===== config.mk =====
export PLATFORM = asap7
export DESIGN_NAME = hazard_scoreboard
export DESIGN_NICKNAME = d
export VERILOG_FILES = /design/src/rtl/hazard_scoreboard.sv
export SDC_FILE = /design/constraint.sdc
export NUM_CORES = 1
export LEC_CHECK = 0
export ABC_AREA = 1
export CAP_MARGIN = 40
export CORE_MARGIN = 1.2
export CORE_UTILIZATION = 35
export CORNER = BC
export CTS_CLUSTER_SIZE = 12
export DETAILED_ROUTE_END_ITERATION = 8
export DONT_BUFFER_PORTS = 1
export GPL_TIMING_DRIVEN = 0
export SYNTH_ARGS = -nofsm -noshare
export SYNTH_HDL_FRONTEND = slang
export SYNTH_SLANG_ARGS = --single-unit
export TNS_END_PERCENT = 5

===== constraint.sdc =====
# times in ps, capacitances in fF
create_clock -name clk -period 340 [get_ports clk]
set_input_delay 51 -clock clk [delete_from_list [all_inputs] [get_ports clk]]
set_output_delay 51 -clock clk [all_outputs]
set_load 3 [all_outputs]

===== src/rtl/hazard_scoreboard.sv =====
// Decode-stage hazard detector: tracks in-flight mul/div destinations and stalls
// ID on load-use, busy-register RAW/WAW and mul/div structural hazards.
module hazard_scoreboard #(
    parameter int unsigned MAX_PENDING = 2
) (
    input  logic        clk,
    input  logic        reset_n,
    input  logic        id_valid,
    input  logic [4:0]  id_rs1_id,
    input  logic [4:0]  id_rs2_id,
    input  logic        id_uses_rs1,
    input  logic        id_uses_rs2,
    input  logic [4:0]  id_rd_id,
    input  logic        id_reg_write,
    input  logic        id_is_muldiv,
    input  logic [4:0]  ex_rd_id,
    input  logic        ex_reg_write,
    input  logic        ex_is_load,
    input  logic        md_done,
    input  logic [4:0]  md_rd_id,
    input  logic        flush,
    output logic        stall_id,
    output logic        bubble_ex,
    output logic [31:0] busy_vec,
    output logic [2:0]  pending_cnt,
    output logic [1:0]  stall_reason,
    output logic [31:0] stall_cycles
);

    localparam int unsigned CNT_W  = 3;
    localparam int unsigned NREGS  = 32;
    localparam logic [1:0] R_NONE = 2'b00;
    localparam logic [1:0] R_LOAD = 2'b01;
    localparam logic [1:0] R_BUSY = 2'b10;
    localparam logic [1:0] R_FULL = 2'b11;

    logic [NREGS-1:0] busy_q, busy_d;
    logic [CNT_W-1:0] pend_q, pend_d;
    logic [1:0]       reason_q, reason_d;
    logic [31:0]      stall_cnt_q, stall_cnt_d;

    logic active, load_use, raw, waw, full, stall, issue;

    // Hazard terms, all gated off by an empty or flushed ID slot
    always_comb begin
        active   = id_valid & ~flush;
        load_use = active & ex_is_load & ex_reg_write & (ex_rd_id != 5'd0) &
                   ((id_uses_rs1 & (ex_rd_id == id_rs1_id)) |
                    (id_uses_rs2 & (ex_rd_id == id_rs2_id)));
        raw      = active & ((id_uses_rs1 & busy_q[id_rs1_id]) |
                             (id_uses_rs2 & busy_q[id_rs2_id]));
        waw      = active & id_reg_write & busy_q[id_rd_id];
        full     = active & id_is_muldiv & (pend_q == CNT_W'(MAX_PENDING));
        stall    = load_use | raw | waw | full;
        issue    = active & id_is_muldiv & ~stall;
    end

    assign stall_id  = stall;
    assign bubble_ex = stall;

    // Next-state: reason FSM, scoreboard, in-flight counter, stall counter
    always_comb begin
        reason_d    = R_NONE;
        busy_d      = busy_q;
        pend_d      = pend_q;
        stall_cnt_d = stall_cnt_q;

        if (load_use)        reason_d = R_LOAD;
        else if (raw | waw)  reason_d = R_BUSY;
        else if (full)       reason_d = R_FULL;

        // Clear before set so a same-cycle set on the same register wins
        if (md_done)
            busy_d[md_rd_id] = 1'b0;
        if (issue && id_reg_write && (id_rd_id != 5'd0))
            busy_d[id_rd_id] = 1'b1;
        busy_d[0] = 1'b0;

        case ({issue, md_done})
            2'b10:   pend_d = pend_q + CNT_W'(1);
            2'b01:   if (pend_q != '0) pend_d = pend_q - CNT_W'(1);
            default: pend_d = pend_q;
        endcase

        if (stall && (stall_cnt_q != 32'hFFFF_FFFF))
            stall_cnt_d = stall_cnt_q + 32'd1;
    end

    always_ff @(posedge clk or negedge reset_n) begin
        if (!reset_n) begin
            reason_q    <= R_NONE;
            busy_q      <= '0;
            pend_q      <= '0;
            stall_cnt_q <= '0;
        end else begin
            reason_q    <= reason_d;
            busy_q      <= busy_d;
            pend_q      <= pend_d;
            stall_cnt_q <= stall_cnt_d;
        end
    end

    assign busy_vec     = busy_q;
    assign pending_cnt  = pend_q;
    assign stall_reason = reason_q;
    assign stall_cycles = stall_cnt_q;

endmodule


---- Word-level counts from Yosys, hierarchy flattened ----
Index checks and enable logic that the tools add are counted.
storage, ports and cells
  flip-flop bits (word level) ............. 68
  input bits .............................. 36
cells by class
  add/sub/neg operators ................... 3
  magnitude comparators ................... 6
  eq/ne operators ......................... 7
  mux-type cells .......................... 17
  bitwise logic cells ..................... 26
  reduce and logical (&&, ||, !) cells .... 10
operator list
  kind                                                               number
  two-way mux 32 bit                                                 2
  adder 32 x 1 -> 32 bit, second input constant                      1
  bitwise AND 32 bit                                                 1
  inequality test 32 bit, second input constant                      1
  NOT 32 bit                                                         1
  bitwise OR 32 bit                                                  1
  < comparator 5 x 6 -> 1 bit, second input constant                 4
  bitwise AND 1 bit                                                  15
  binary-select mux 1 bit (select 5 bit)                             3
  demux 1 bit (select 5 bit)                                         2
  equality test 5 bit                                                2
  greater-or-equal comparator 5 x 1 -> 1 bit, second input constant  2
  nonzero test 5 bit                                                 2
  two-way mux 2 bit                                                  3
  bitwise OR 1 bit                                                   6
  one-hot mux 3 bit (2 select lines)                                 1
  logical AND 1 bit                                                  5
  two-way mux 1 bit                                                  5
  adder 3 x 1 -> 3 bit, second input constant                        1
  equality test 3 x 2 -> 1 bit, second input constant                1
  two-way mux 3 bit                                                  1
  nonzero test 3 bit                                                 1
  subtractor 3 x 1 -> 3 bit, second input constant                   1
  equality test 2 x 1 -> 1 bit, second input constant                1
  other kinds (5)                                                    6

---- Logic depth before layout (Yosys ltp) ----
Gate-level depths: netlist of the first run.
  depth in word-level cells ............... 14
  depth in mapped cells ................... 19

---- Worst setup path before layout of the first run ----
No wires, ideal clock.
  kind .................................... input to register
  start ................................... in id_rs1_id[0]
  end ..................................... reg stall_cnt_q[21] (netlist: stall_cycles[21])
  setup time .............................. 14.7 ps
  arrival ................................. 284.6 ps
  path slack .............................. 40.7 ps
  stages on the path ...................... 19
  path buffers ............................ 3
  path through ............................ BUFx6f -> INVx6 -> BUFx12f -> AOI21x1 -> AOI21x1 -> NAND2x1 -> INVx2 -> OAI21x1 -> NOR2x1 -> NOR2x1 -> NOR2x1 -> AOI21x1 -> NOR2x2 -> INVx3 -> OAI21x1 -> INVx3 -> BUFx6f -> NAND2x1 -> XOR2x2
between the ends
  word-level cells in the longest chain between the ends .. 9
  elaborated cells between the ends (all ways) .. 13
RTL lines
  element                                  line  source
  from (decl)                              9     input logic [4:0] id_rs1_id,
  binary-select mux 1 bit (select 5 bit)   50    raw = active & ((id_uses_rs1 & busy_q[id_rs1_id]) |
  two-way mux 1 bit (implied by the code)  50
  bitwise AND 1 bit                        50
  bitwise OR 1 bit                         50
  bitwise AND 1 bit                        50
  bitwise OR 1 bit (*) (3 in series)       54    stall = load_use | raw | waw | full;
  net bubble_ex                            23    output logic bubble_ex,
  logical AND 1 bit (*)                    85    if (stall && (stall_cnt_q != 32'hFFFF_FFFF))
  to (signal assigned)                     99    stall_cnt_q <= stall_cnt_d;
  to (decl)                                40    logic [31:0] stall_cnt_q, stall_cnt_d;
Mark *: on every way through the listed nets, which the timed path passes. The rest lies on a longest branch. The select of a mux whose other input is x is not followed.
A chain may end at the register's enable or synchronous reset.

---- Worst setup path in the final report of the first run ----
  start ................................... reg stall_cnt_q[0] (netlist: stall_cycles[0])
  end ..................................... reg stall_cnt_q[13] (netlist: stall_cycles[13])
between the ends
  word-level cells in the longest chain between the ends .. 2
  elaborated cells between the ends (all ways) .. 3
RTL lines
  element
  parallel branches: the longest is 2 deep, another holds adder 32 x 1 -> 32 bit
Several ways; the timed one is not identified.

==> results.sh, run 1 <==
export IMPL_run_status="finished, final reports clean"
export IMPL_synth_area_leaders="DFFASRHQNx1 (28%), OAI21x1 (13%), NAND2x1 (10%), NOR2x1 (9.2%), AOI21x1 (8.6%)"
export IMPL_critPathLaunchType="flop"
export IMPL_regToRegSetupSlack_ps=9
export IMPL_timing_rr_start="stall_cycles[0]"
export IMPL_overflow=0
export IMPL_route_m4_wl_um=209
export IMPL_ant_nets=0
export IMPL_synth_most_common_cell="INVx1"
export IMPL_timing_final_hold_violations=0
export IMPL_synth_avg_cell_area_um2=0.116
export IMPL_via_per_inst=6.70
export IMPL_synthDistinctLibCells=43
export IMPL_power_per_cell_area_nw_per_um2=11900
export IMPL_maxSlewViolCount=0
export IMPL_routabilityCongestion=0.554
export IMPL_place_area_um2=98.9
export IMPL_wl_m2_um=895
export IMPL_cts_buffers=9
export IMPL_grt_pass1_vias=6346
export IMPL_htreeDepth=3
export IMPL_die_area_um2=348
export IMPL_root_buffer="BUFx4"
export IMPL_num_antenna_cells=0
export IMPL_criticalPathCategory="flop to flop"
export IMPL_worst_setup_path_end_kind="flop"
export IMPL_design_area_um2=103
export IMPL_hold_class="input pin to flop"
export IMPL_finClkSkew_ps=4.77
export IMPL_ir_drop_uv=2720
export IMPL_grt_usage=0.0804
export IMPL_synthFlopType="DFFASRHQNx1"
export IMPL_whs_path_depth=2
export IMPL_slew_headroom=0.622
export IMPL_required_ps=376
export IMPL_hpwlAfterDp_mm=1.85
export IMPL_synth_seq_cells=68
export IMPL_yosysWarnings=1
export IMPL_synthesis_area_um2=92.5
export IMPL_die_x_um=18.7
export IMPL_clkSinkCount=68
export IMPL_start_util=0.358
export IMPL_synthCells=796
export IMPL_routed_wl_mm=2.31
export IMPL_grt_pass1_wl_mm=3.52
export IMPL_cts_tree="built"
export IMPL_portBuffers=0
export IMPL_wl_m3_mm=1.10
export IMPL_hold_path_end="busy_vec[4]"
export IMPL_core_area_um2=258
export IMPL_yosysTopAreaCell="DFFASRHQNx1"
export IMPL_netlist_top_cells_count="INVx1 (143), NAND2x1 (109), OAI21x1 (101)"
export IMPL_yosysSeqAreaShare=0.279
export IMPL_arrival_ps=367
export IMPL_dr_first_iter_drc_count=147
export IMPL_finalSetupViolCount=0
export IMPL_drc=0
export IMPL_first_pass_iters=3
export IMPL_clkTransAtPathRegs_ps=20
export IMPL_cap_viol_max_count=0
export IMPL_post_drt_wl_per_cell_um=2.26
export IMPL_tns_ps=0
export IMPL_reg2reg_to="stall_cycles[13]"
export IMPL_area_delta_synth_final_pct=11.8
export IMPL_insertion_delay_ps=50
export IMPL_worst_slew_pin_slew_ps=121
export IMPL_crit_fanout=10
export IMPL_grt_max_degree=69
export IMPL_clock_fmax_ghz=3.02
export IMPL_fp_dieH_um=18.7
export IMPL_final_min_clock_period_ps=331
export IMPL_yosysTopAreaCellShare=0.279
export IMPL_drive_gt1_frac=0.175
export IMPL_post_route_period_util=0.974
export IMPL_cellLeakagePower_nw=53.4
export IMPL_ioPinCount=107
export IMPL_num_vias=6865
export IMPL_rr_worst_depth=12
export IMPL_min_from="id_reg_write"
export IMPL_holdWs_ps=11.2
export IMPL_cts_buffer_depth=2
export IMPL_rows=59
export IMPL_rsz0062_at_grt="no"
export IMPL_async_flop_share=1.00
export IMPL_fin_nets=938
==> worst max path at each step <==
stage | start | to
3_5_place_dp | id_rs2_id[0] | busy_vec[22]
4_1_cts | busy_vec[22] | stall_id
3_3_place_gp | id_rs2_id[0] | busy_vec[27]
6_report | stall_cycles[0] | stall_cycles[13]
5_1_grt | stall_cycles[0] | stall_cycles[13]
2_1_floorplan | id_rs1_id[0] | stall_cycles[21]
==> routing by layer <==
metal | share of wire | global-route usage | vias up
M1 | - | - | 2651
M2 | 0.39 | 0.185 | 3780
M3 | 0.48 | 0.160 | 354
M4 | 0.090 | 0.0252 | 80
M5 | 0.045 | 0.0234 | 0
M6 | 0 | 0 | 0
M7 | 0 | 0 | -
==> metrics by stage <==
stage / util / std cells / total power, mW / setup slack, ps
detailed placement: 0.383 / 981 / 0.972 / 6.55
global route: 0.401 / 1025 / 1.28 / 0.373
CTS: 0.390 / 999 / 1.20 / 0.424
floorplan: - / 863 / 0.903 / 40.7
finish: 0.401 / 1025 / 1.23 / 8.69
global placement: 0.383 / 981 / 0.968 / 6.73
==> worst max-delay path: stages (launching register included) <==
cell and delay [ps]:
DFFASRHQNx1 56, NOR2x1 18, AND3x2 29, AND2x2 19, AND3x4 23, AND4x2 33, AND3x1 27, NAND2x1 14
OAI21x1 19, INVx3 15, BUFx6f 21, NAND2x1 11, XOR2x2 25
==> flip-flops by register name, indices dropped and copies added, names as in the netlist <==
| name | count |
|---|---|
| stall_cycles | 32 |
| busy_vec | 31 |
| pending_cnt | 3 |
| stall_reason | 2 |
==> placed cells by master (no fill, tap or decap), types with 3 or more instances in the layout <==
cell type,instances
NOR2x1,97
INVx3,6
INVx2,15
BUFx6f,6
TIEHIx1,68
BUFx4f,10
AOI21x1,68
OR4x1,7
AO21x1,47
NAND2x1,109
AND4x1,5
BUFx3,31
BUFx2,12
INVx1,131
XOR2x2,28
DFFASRHQNx1,68
BUFx4,9
NAND3x1,5
AND2x2,19
AND3x1,28
XNOR2x2,3
OAI21x1,101
INVx4,3
==> layout make-up <==
type,count,area [µm²]
buffer,34,3.81
clock buffer,11,1.27
clock inverter,5,0.423
fill,1471,155
inverter,152,7.10
multi-input combinational,540,55.9
sequential,68,25.8
tap,118,3.44
tie,69,3.02
timing repair buffer,28,2.67
==> kinds of logic (layout without fill, tap and decap cells) <==
| group | Yosys count | in the layout | synth area share |
|---|---|---|---|
| AO/OA/AOI/OAI | 225 | 225 | 0.270 |
| XOR/XNOR | 32 | 32 | 0.0556 |
| buffers and inverters | 186 | 230 | 0.116 |
| flip-flops | 68 | 68 | 0.279 |
| other | 2 | 69 | 0.000946 |
| AND/OR/NAND/NOR | 283 | 283 | 0.279 |
==> report_power, final <==
group	leakage [nW]	internal, mW	switching, mW
Sequential	7.87	0.335	0.0916
Combinational	44.2	0.229	0.359
Clock	1.30	0.0983	0.120
==> repair_timing <==
action	4_1_cts	5_1_grt
hold endpoints to repair	68	0
hold buffers	1	0
endpoints found under the setup margin	1	2
setup buffers	1	25
pin swaps	0	2
gates resized for setup	1	11
(Power assumes the default switching activity.)
==> run 2, diff against run 1 <==
Settings changed: CTS_CLUSTER_DIAMETER set to 15, SETUP_SLACK_MARGIN set to 40.0.
==> results.sh, run 2 (same netlist as run 1, synthesis figures left out) <==
export IMPL_regToRegSetupSlack_ps=31
export IMPL_clockPowerShare=0.172
export IMPL_die_area_um2=348
export IMPL_clkTransAtPathRegs_ps=19
export IMPL_finClkSkew_ps=4.52
export IMPL_htreeDepth=3
export IMPL_path_delay_family="simple AND/OR/NAND/NOR gates"
export IMPL_cp_num_buf_inv=3
export IMPL_insertion_delay_ps=50
export IMPL_grt_pass1_wl_mm=3.66
export IMPL_final_cell_mix="INVx1 (128), NAND2x1 (109), OAI21x1 (101)"
export IMPL_p_sw_mw=0.584
export IMPL_portBuffers=0
export IMPL_n_fill_cell=1479
export IMPL_fp_dieH_um=18.7
export IMPL_hold_class="input pin to flop"
export IMPL_cpMaxStageDelayCell="DFFASRHQNx1"
export IMPL_root_buffer="BUFx4"
export IMPL_maxSlewViolCount=0
export IMPL_post_route_period_util=0.930
export IMPL_finalSetupViolCount=0
export IMPL_hpwlAfterDp_mm=1.85
export IMPL_rsz0062_at_grt="yes"
export IMPL_dp_worst_setup_slack_ps=6.55
export IMPL_ir_drop_uv=2860
export IMPL_path_cells="BUFx3 > NOR2x1 > OAI21x1 > NAND2x1 > NAND2x1 > NAND2x1 > NOR2x1 > AOI21x1 > NOR2x1 > AOI21x1 > NOR2x2 > INVx3 > BUFx6f"
export IMPL_start_util=0.358
export IMPL_run_status="finished, final reports clean"
export IMPL_overflow=0
export IMPL_setup_ws_ps=24.0
export IMPL_num_antenna_cells=0
export IMPL_clkSinkCount=68
export IMPL_cts_tree="built"
export IMPL_drive_gt1_frac=0.201
export IMPL_num_vias=7016
export IMPL_first_pass_iters=3
export IMPL_routabilityCongestion=0.554
export IMPL_clock_fmax_ghz=3.16
export IMPL_largest_register_ffs=32
export IMPL_grt_max_degree=69
export IMPL_die_x_um=18.7
export IMPL_area_delta_synth_final_pct=14.6
export IMPL_p_int_mw=0.690
export IMPL_layout_commonest_cell="INVx1"
export IMPL_post_drt_wl_per_cell_um=2.28
export IMPL_grt_pass1_vias=6542
export IMPL_comb_power_share=0.503
export IMPL_worst_slew_pin_slew_ps=122
export IMPL_routed_wl_mm=2.39
export IMPL_fin_nets=962
export IMPL_drc=0
export IMPL_cts_buffers=9
export IMPL_final_min_clock_period_ps=316
export IMPL_cap_viol_max_count=0
export IMPL_cellLeakagePower_nw=56.1
export IMPL_slew_headroom=0.620
export IMPL_dr_first_iter_drc_count=151
export IMPL_power_per_cell_area_nw_per_um2=12000
export IMPL_core_area_um2=258
export IMPL_critPathLaunchType="flop"
export IMPL_power_frac_seq=0.325
export IMPL_max_stage_delay_ps=52
export IMPL_cts_buffer_depth=2
export IMPL_crit_fanout=3
export IMPL_ant_nets=0
export IMPL_grt_usage=0.0841
export IMPL_criticalPathCategory="flop to primary output"
export IMPL_arrival_ps=265
export IMPL_via_per_inst=6.69
export IMPL_rows=59
export IMPL_ioPinCount=107
export IMPL_netSwitchingFraction=0.459
export IMPL_timing_final_hold_violations=0
export IMPL_tns_ps=0
export IMPL_worst_setup_path_end_kind="primary output"
export IMPL_required_ps=289
==> run 2: metrics by stage <==
| stage | hold WS [ps] | power (mW) | utilization | cells | area (µm²) |
|---|---|---|---|---|---|
| after global routing | 10.8 | 1.32 | 0.411 | 1049 | 106 |
| after detailed placement | 35.5 | 0.972 | 0.383 | 981 | 98.9 |
| after floorplan | 34.1 | 0.903 | - | 863 | 95.4 |
| after global placement | 35.7 | 0.968 | 0.383 | 981 | 98.9 |
| after CTS | 9.14 | 1.28 | 0.406 | 1041 | 105 |
| final | 13.2 | 1.27 | 0.411 | 1049 | 106 |
==> run 2: final timing paths <==
path                                   from               end  cells after the start
min reg2reg                stall_cycles[15]  stall_cycles[15]                      1
max in group asynchronous           reset_n      busy_vec[21]                      2
max reg2reg                    busy_vec[14]      busy_vec[29]                     16
max                            busy_vec[25]          stall_id                     13
min in group asynchronous           reset_n  stall_cycles[20]                      1
min                             id_uses_rs2   stall_reason[0]                      2
==> run 2: what timing repair did <==
item	CTS	global route
endpoints found under the hold margin	68	0
setup buffers	43	7
endpoints found under the setup margin	53	52
gates resized for setup	18	5
hold buffers	1	0
pin swaps	9	12
==> run 2: per-layer routing <==
| layer | routed length (µm) | vias to the layer above | track usage |
|---|---|---|---|
| M6 | 0 | 0 | 0 |
| M1 | - | 2699 | - |
| M2 | 927 | 3847 | 0.198 |
| M5 | 102 | 0 | 0.0232 |
| M4 | 247 | 78 | 0.0262 |
| M3 | 1120 | 392 | 0.164 |
| M7 | 0 | - | 0 |
==> run 2: power by group through the flow <==
stage                     Sequential, mW  Combinational (mW)  Clock (mW)
after global placement             0.436               0.532           0
after global routing               0.419               0.673       0.233
final                              0.414               0.640       0.219
after CTS                          0.413               0.640       0.225
after detailed placement           0.436               0.536           0
after floorplan                    0.415               0.488           0
==> run 2: cell type report <==
| class | count | area [µm²] | share of cell area |
|---|---|---|---|
| tie cells | 69 | 3.02 | 0.0285 |
| multi-input cells | 540 | 56.0 | 0.529 |
| repair buffers | 52 | 4.83 | 0.0455 |
| flip-flops and latches | 68 | 25.8 | 0.243 |
| plain buffers | 34 | 4.05 | 0.0382 |
| inverters | 152 | 7.14 | 0.0674 |
| well taps | 118 | 3.44 | 0.0325 |
| clock inverters | 5 | 0.423 | 0.00399 |
| clock buffers | 11 | 1.27 | 0.0120 |
==> run 3, diff against run 2 <==
Settings changed: REMOVE_ABC_BUFFERS set to 1.
==> results.sh, run 3 (same netlist as run 1, synthesis figures left out) <==
export IMPL_power_per_cell_area_nw_per_um2=11900
export IMPL_grt_pass1_wl_mm=3.41
export IMPL_arrival_ps=342
export IMPL_die_area_um2=348
export IMPL_run_status="finished, final reports clean"
export IMPL_ir_drop_uv=2690
export IMPL_largest_register_ffs=32
export IMPL_hpwlAfterDp_mm=1.66
export IMPL_path_cells="BUFx3 > NOR2x1 > OAI21x1 > AOI21x1 > INVx1 > NOR2x1 > NOR2x1 > NOR2x1 > NOR2x1 > AOI21x1 > NOR2x2 > INVx4 > OAI21x1 > BUFx6f > NOR2x1 > XOR2x2"
export IMPL_worst_path_most_repeated_cell="NOR2x1"
export IMPL_overflow=0
export IMPL_start_util=0.358
export IMPL_maxSlewViolCount=0
export IMPL_cts_buffers=9
export IMPL_routed_wl_mm=2.23
export IMPL_cellLeakagePower_nw=53.1
export IMPL_via_per_inst=6.78
export IMPL_cts_buffer_depth=2
export IMPL_post_drt_wl_per_cell_um=2.20
export IMPL_drc=0
export IMPL_fin_util=0.397
export IMPL_core_area_um2=258
export IMPL_final_min_clock_period_ps=307
export IMPL_ioPinCount=107
export IMPL_multi_input_area_um2=56.5
export IMPL_critPathLaunchType="flop"
export IMPL_max_stage_delay_ps=56
export IMPL_cts_tree="built"
export IMPL_routabilityCongestion=0.538
export IMPL_crit_fanout=5
export IMPL_die_x_um=18.7
export IMPL_n_fill_cell=1379
export IMPL_area_delta_synth_final_pct=10.8
export IMPL_num_vias=6869
export IMPL_first_pass_iters=4
export IMPL_htreeDepth=3
export IMPL_drive_gt1_frac=0.180
export IMPL_fp_dieH_um=18.7
export IMPL_rows=59
export IMPL_cp_num_buf_inv=4
export IMPL_timing_final_hold_violations=0
export IMPL_slew_headroom=0.578
export IMPL_num_antenna_cells=0
export IMPL_seqCellArea_um2=25.8
export IMPL_post_route_period_util=0.904
export IMPL_fin_nets=927
export IMPL_worst_slew_pin_slew_ps=135
export IMPL_insertion_delay_ps=49
export IMPL_path_delay_family="simple AND/OR/NAND/NOR gates"
export IMPL_required_ps=375
export IMPL_clock_fmax_ghz=3.25
export IMPL_rsz0062_at_grt="yes"
export IMPL_portBuffers=0
export IMPL_finalSetupViolCount=0
export IMPL_layout_commonest_cell="INVx1"
export IMPL_tns_ps=0
export IMPL_cpMaxStageDelayCell="DFFASRHQNx1"
export IMPL_root_buffer="BUFx4"
export IMPL_clkSinkCount=68
export IMPL_dr_first_iter_drc_count=140
export IMPL_grt_pass1_vias=6242
export IMPL_ant_nets=0
export IMPL_grt_max_degree=69
export IMPL_criticalPathCategory="flop to flop"
export IMPL_final_cell_mix="INVx1 (123), NAND2x1 (105), OAI21x1 (102)"
export IMPL_grt_usage=0.0779
export IMPL_hold_class="input pin to flop"
export IMPL_clkTransAtPathRegs_ps=19
export IMPL_worst_setup_path_end_kind="flop"
export IMPL_cap_viol_max_count=0
export IMPL_finClkSkew_ps=5.30
==> run 3: timing repair <==
action | 4_1_cts | 5_1_grt
hold buffers | 1 | 0
gates cloned | 4 | 0
setup endpoints to repair | 60 | 34
setup buffers | 34 | 10
hold endpoints to repair | 68 | 0
pin swaps | 8 | 12
gates resized for setup | 27 | 6
==> run 3: layout make-up <==
| cell class | instances | share of cell area |
|---|---|---|
| clock buffers | 12 | 0.0127 |
| multi-input cells | 541 | 0.551 |
| tie cells | 69 | 0.0294 |
| inverters | 152 | 0.0707 |
| well taps | 118 | 0.0336 |
| clock inverters | 3 | 0.00256 |
| repair buffers | 48 | 0.0475 |
| flip-flops and latches | 68 | 0.251 |
| repair inverters | 2 | 0.00128 |
==> run 3: where the power goes <==
group,switching (mW),internal [mW]
sequential,0.0801,0.335
combinational,0.358,0.240
clock,0.114,0.0960
==> run 3: final timing paths <==
check | from | end | slack [ps] | cells past startpoint
max | busy_vec[26] | stall_cycles[16] | 33 | 16
max in group asynchronous | reset_n | busy_vec[23] | 249 | 2
min | id_reg_write | busy_vec[4] | 12 | 2
min reg2reg | stall_cycles[15] | stall_cycles[15] | 39 | 1
min in group asynchronous | reset_n | stall_cycles[2] | 21 | 1
max reg2reg | busy_vec[26] | stall_cycles[16] | 33 | 16
==> run 3: per-stage QoR <==
step                hold slack (ps)  worst slack (ps)  instance area [µm²]  instances  power (mW)
finish                         12.2              32.6                  102       1013        1.22
global route                   8.32              20.9                  102       1013        1.27
CTS                            8.53              31.6                  101       1002        1.21
detailed placement             39.3             -85.7                 95.3        948       0.931
global placement               38.9             -86.0                 95.1        947       0.926
floorplan                      34.1             -32.5                 91.6        829       0.873
==> run 3: layer usage <==
layer	track usage	up-vias	wire (µm)
M7	0	-	0
M6	0	0	0
M5	0.0235	0	82
M4	0.0298	52	247
M3	0.152	381	1050
M2	0.176	3807	848
M1	-	2629	-
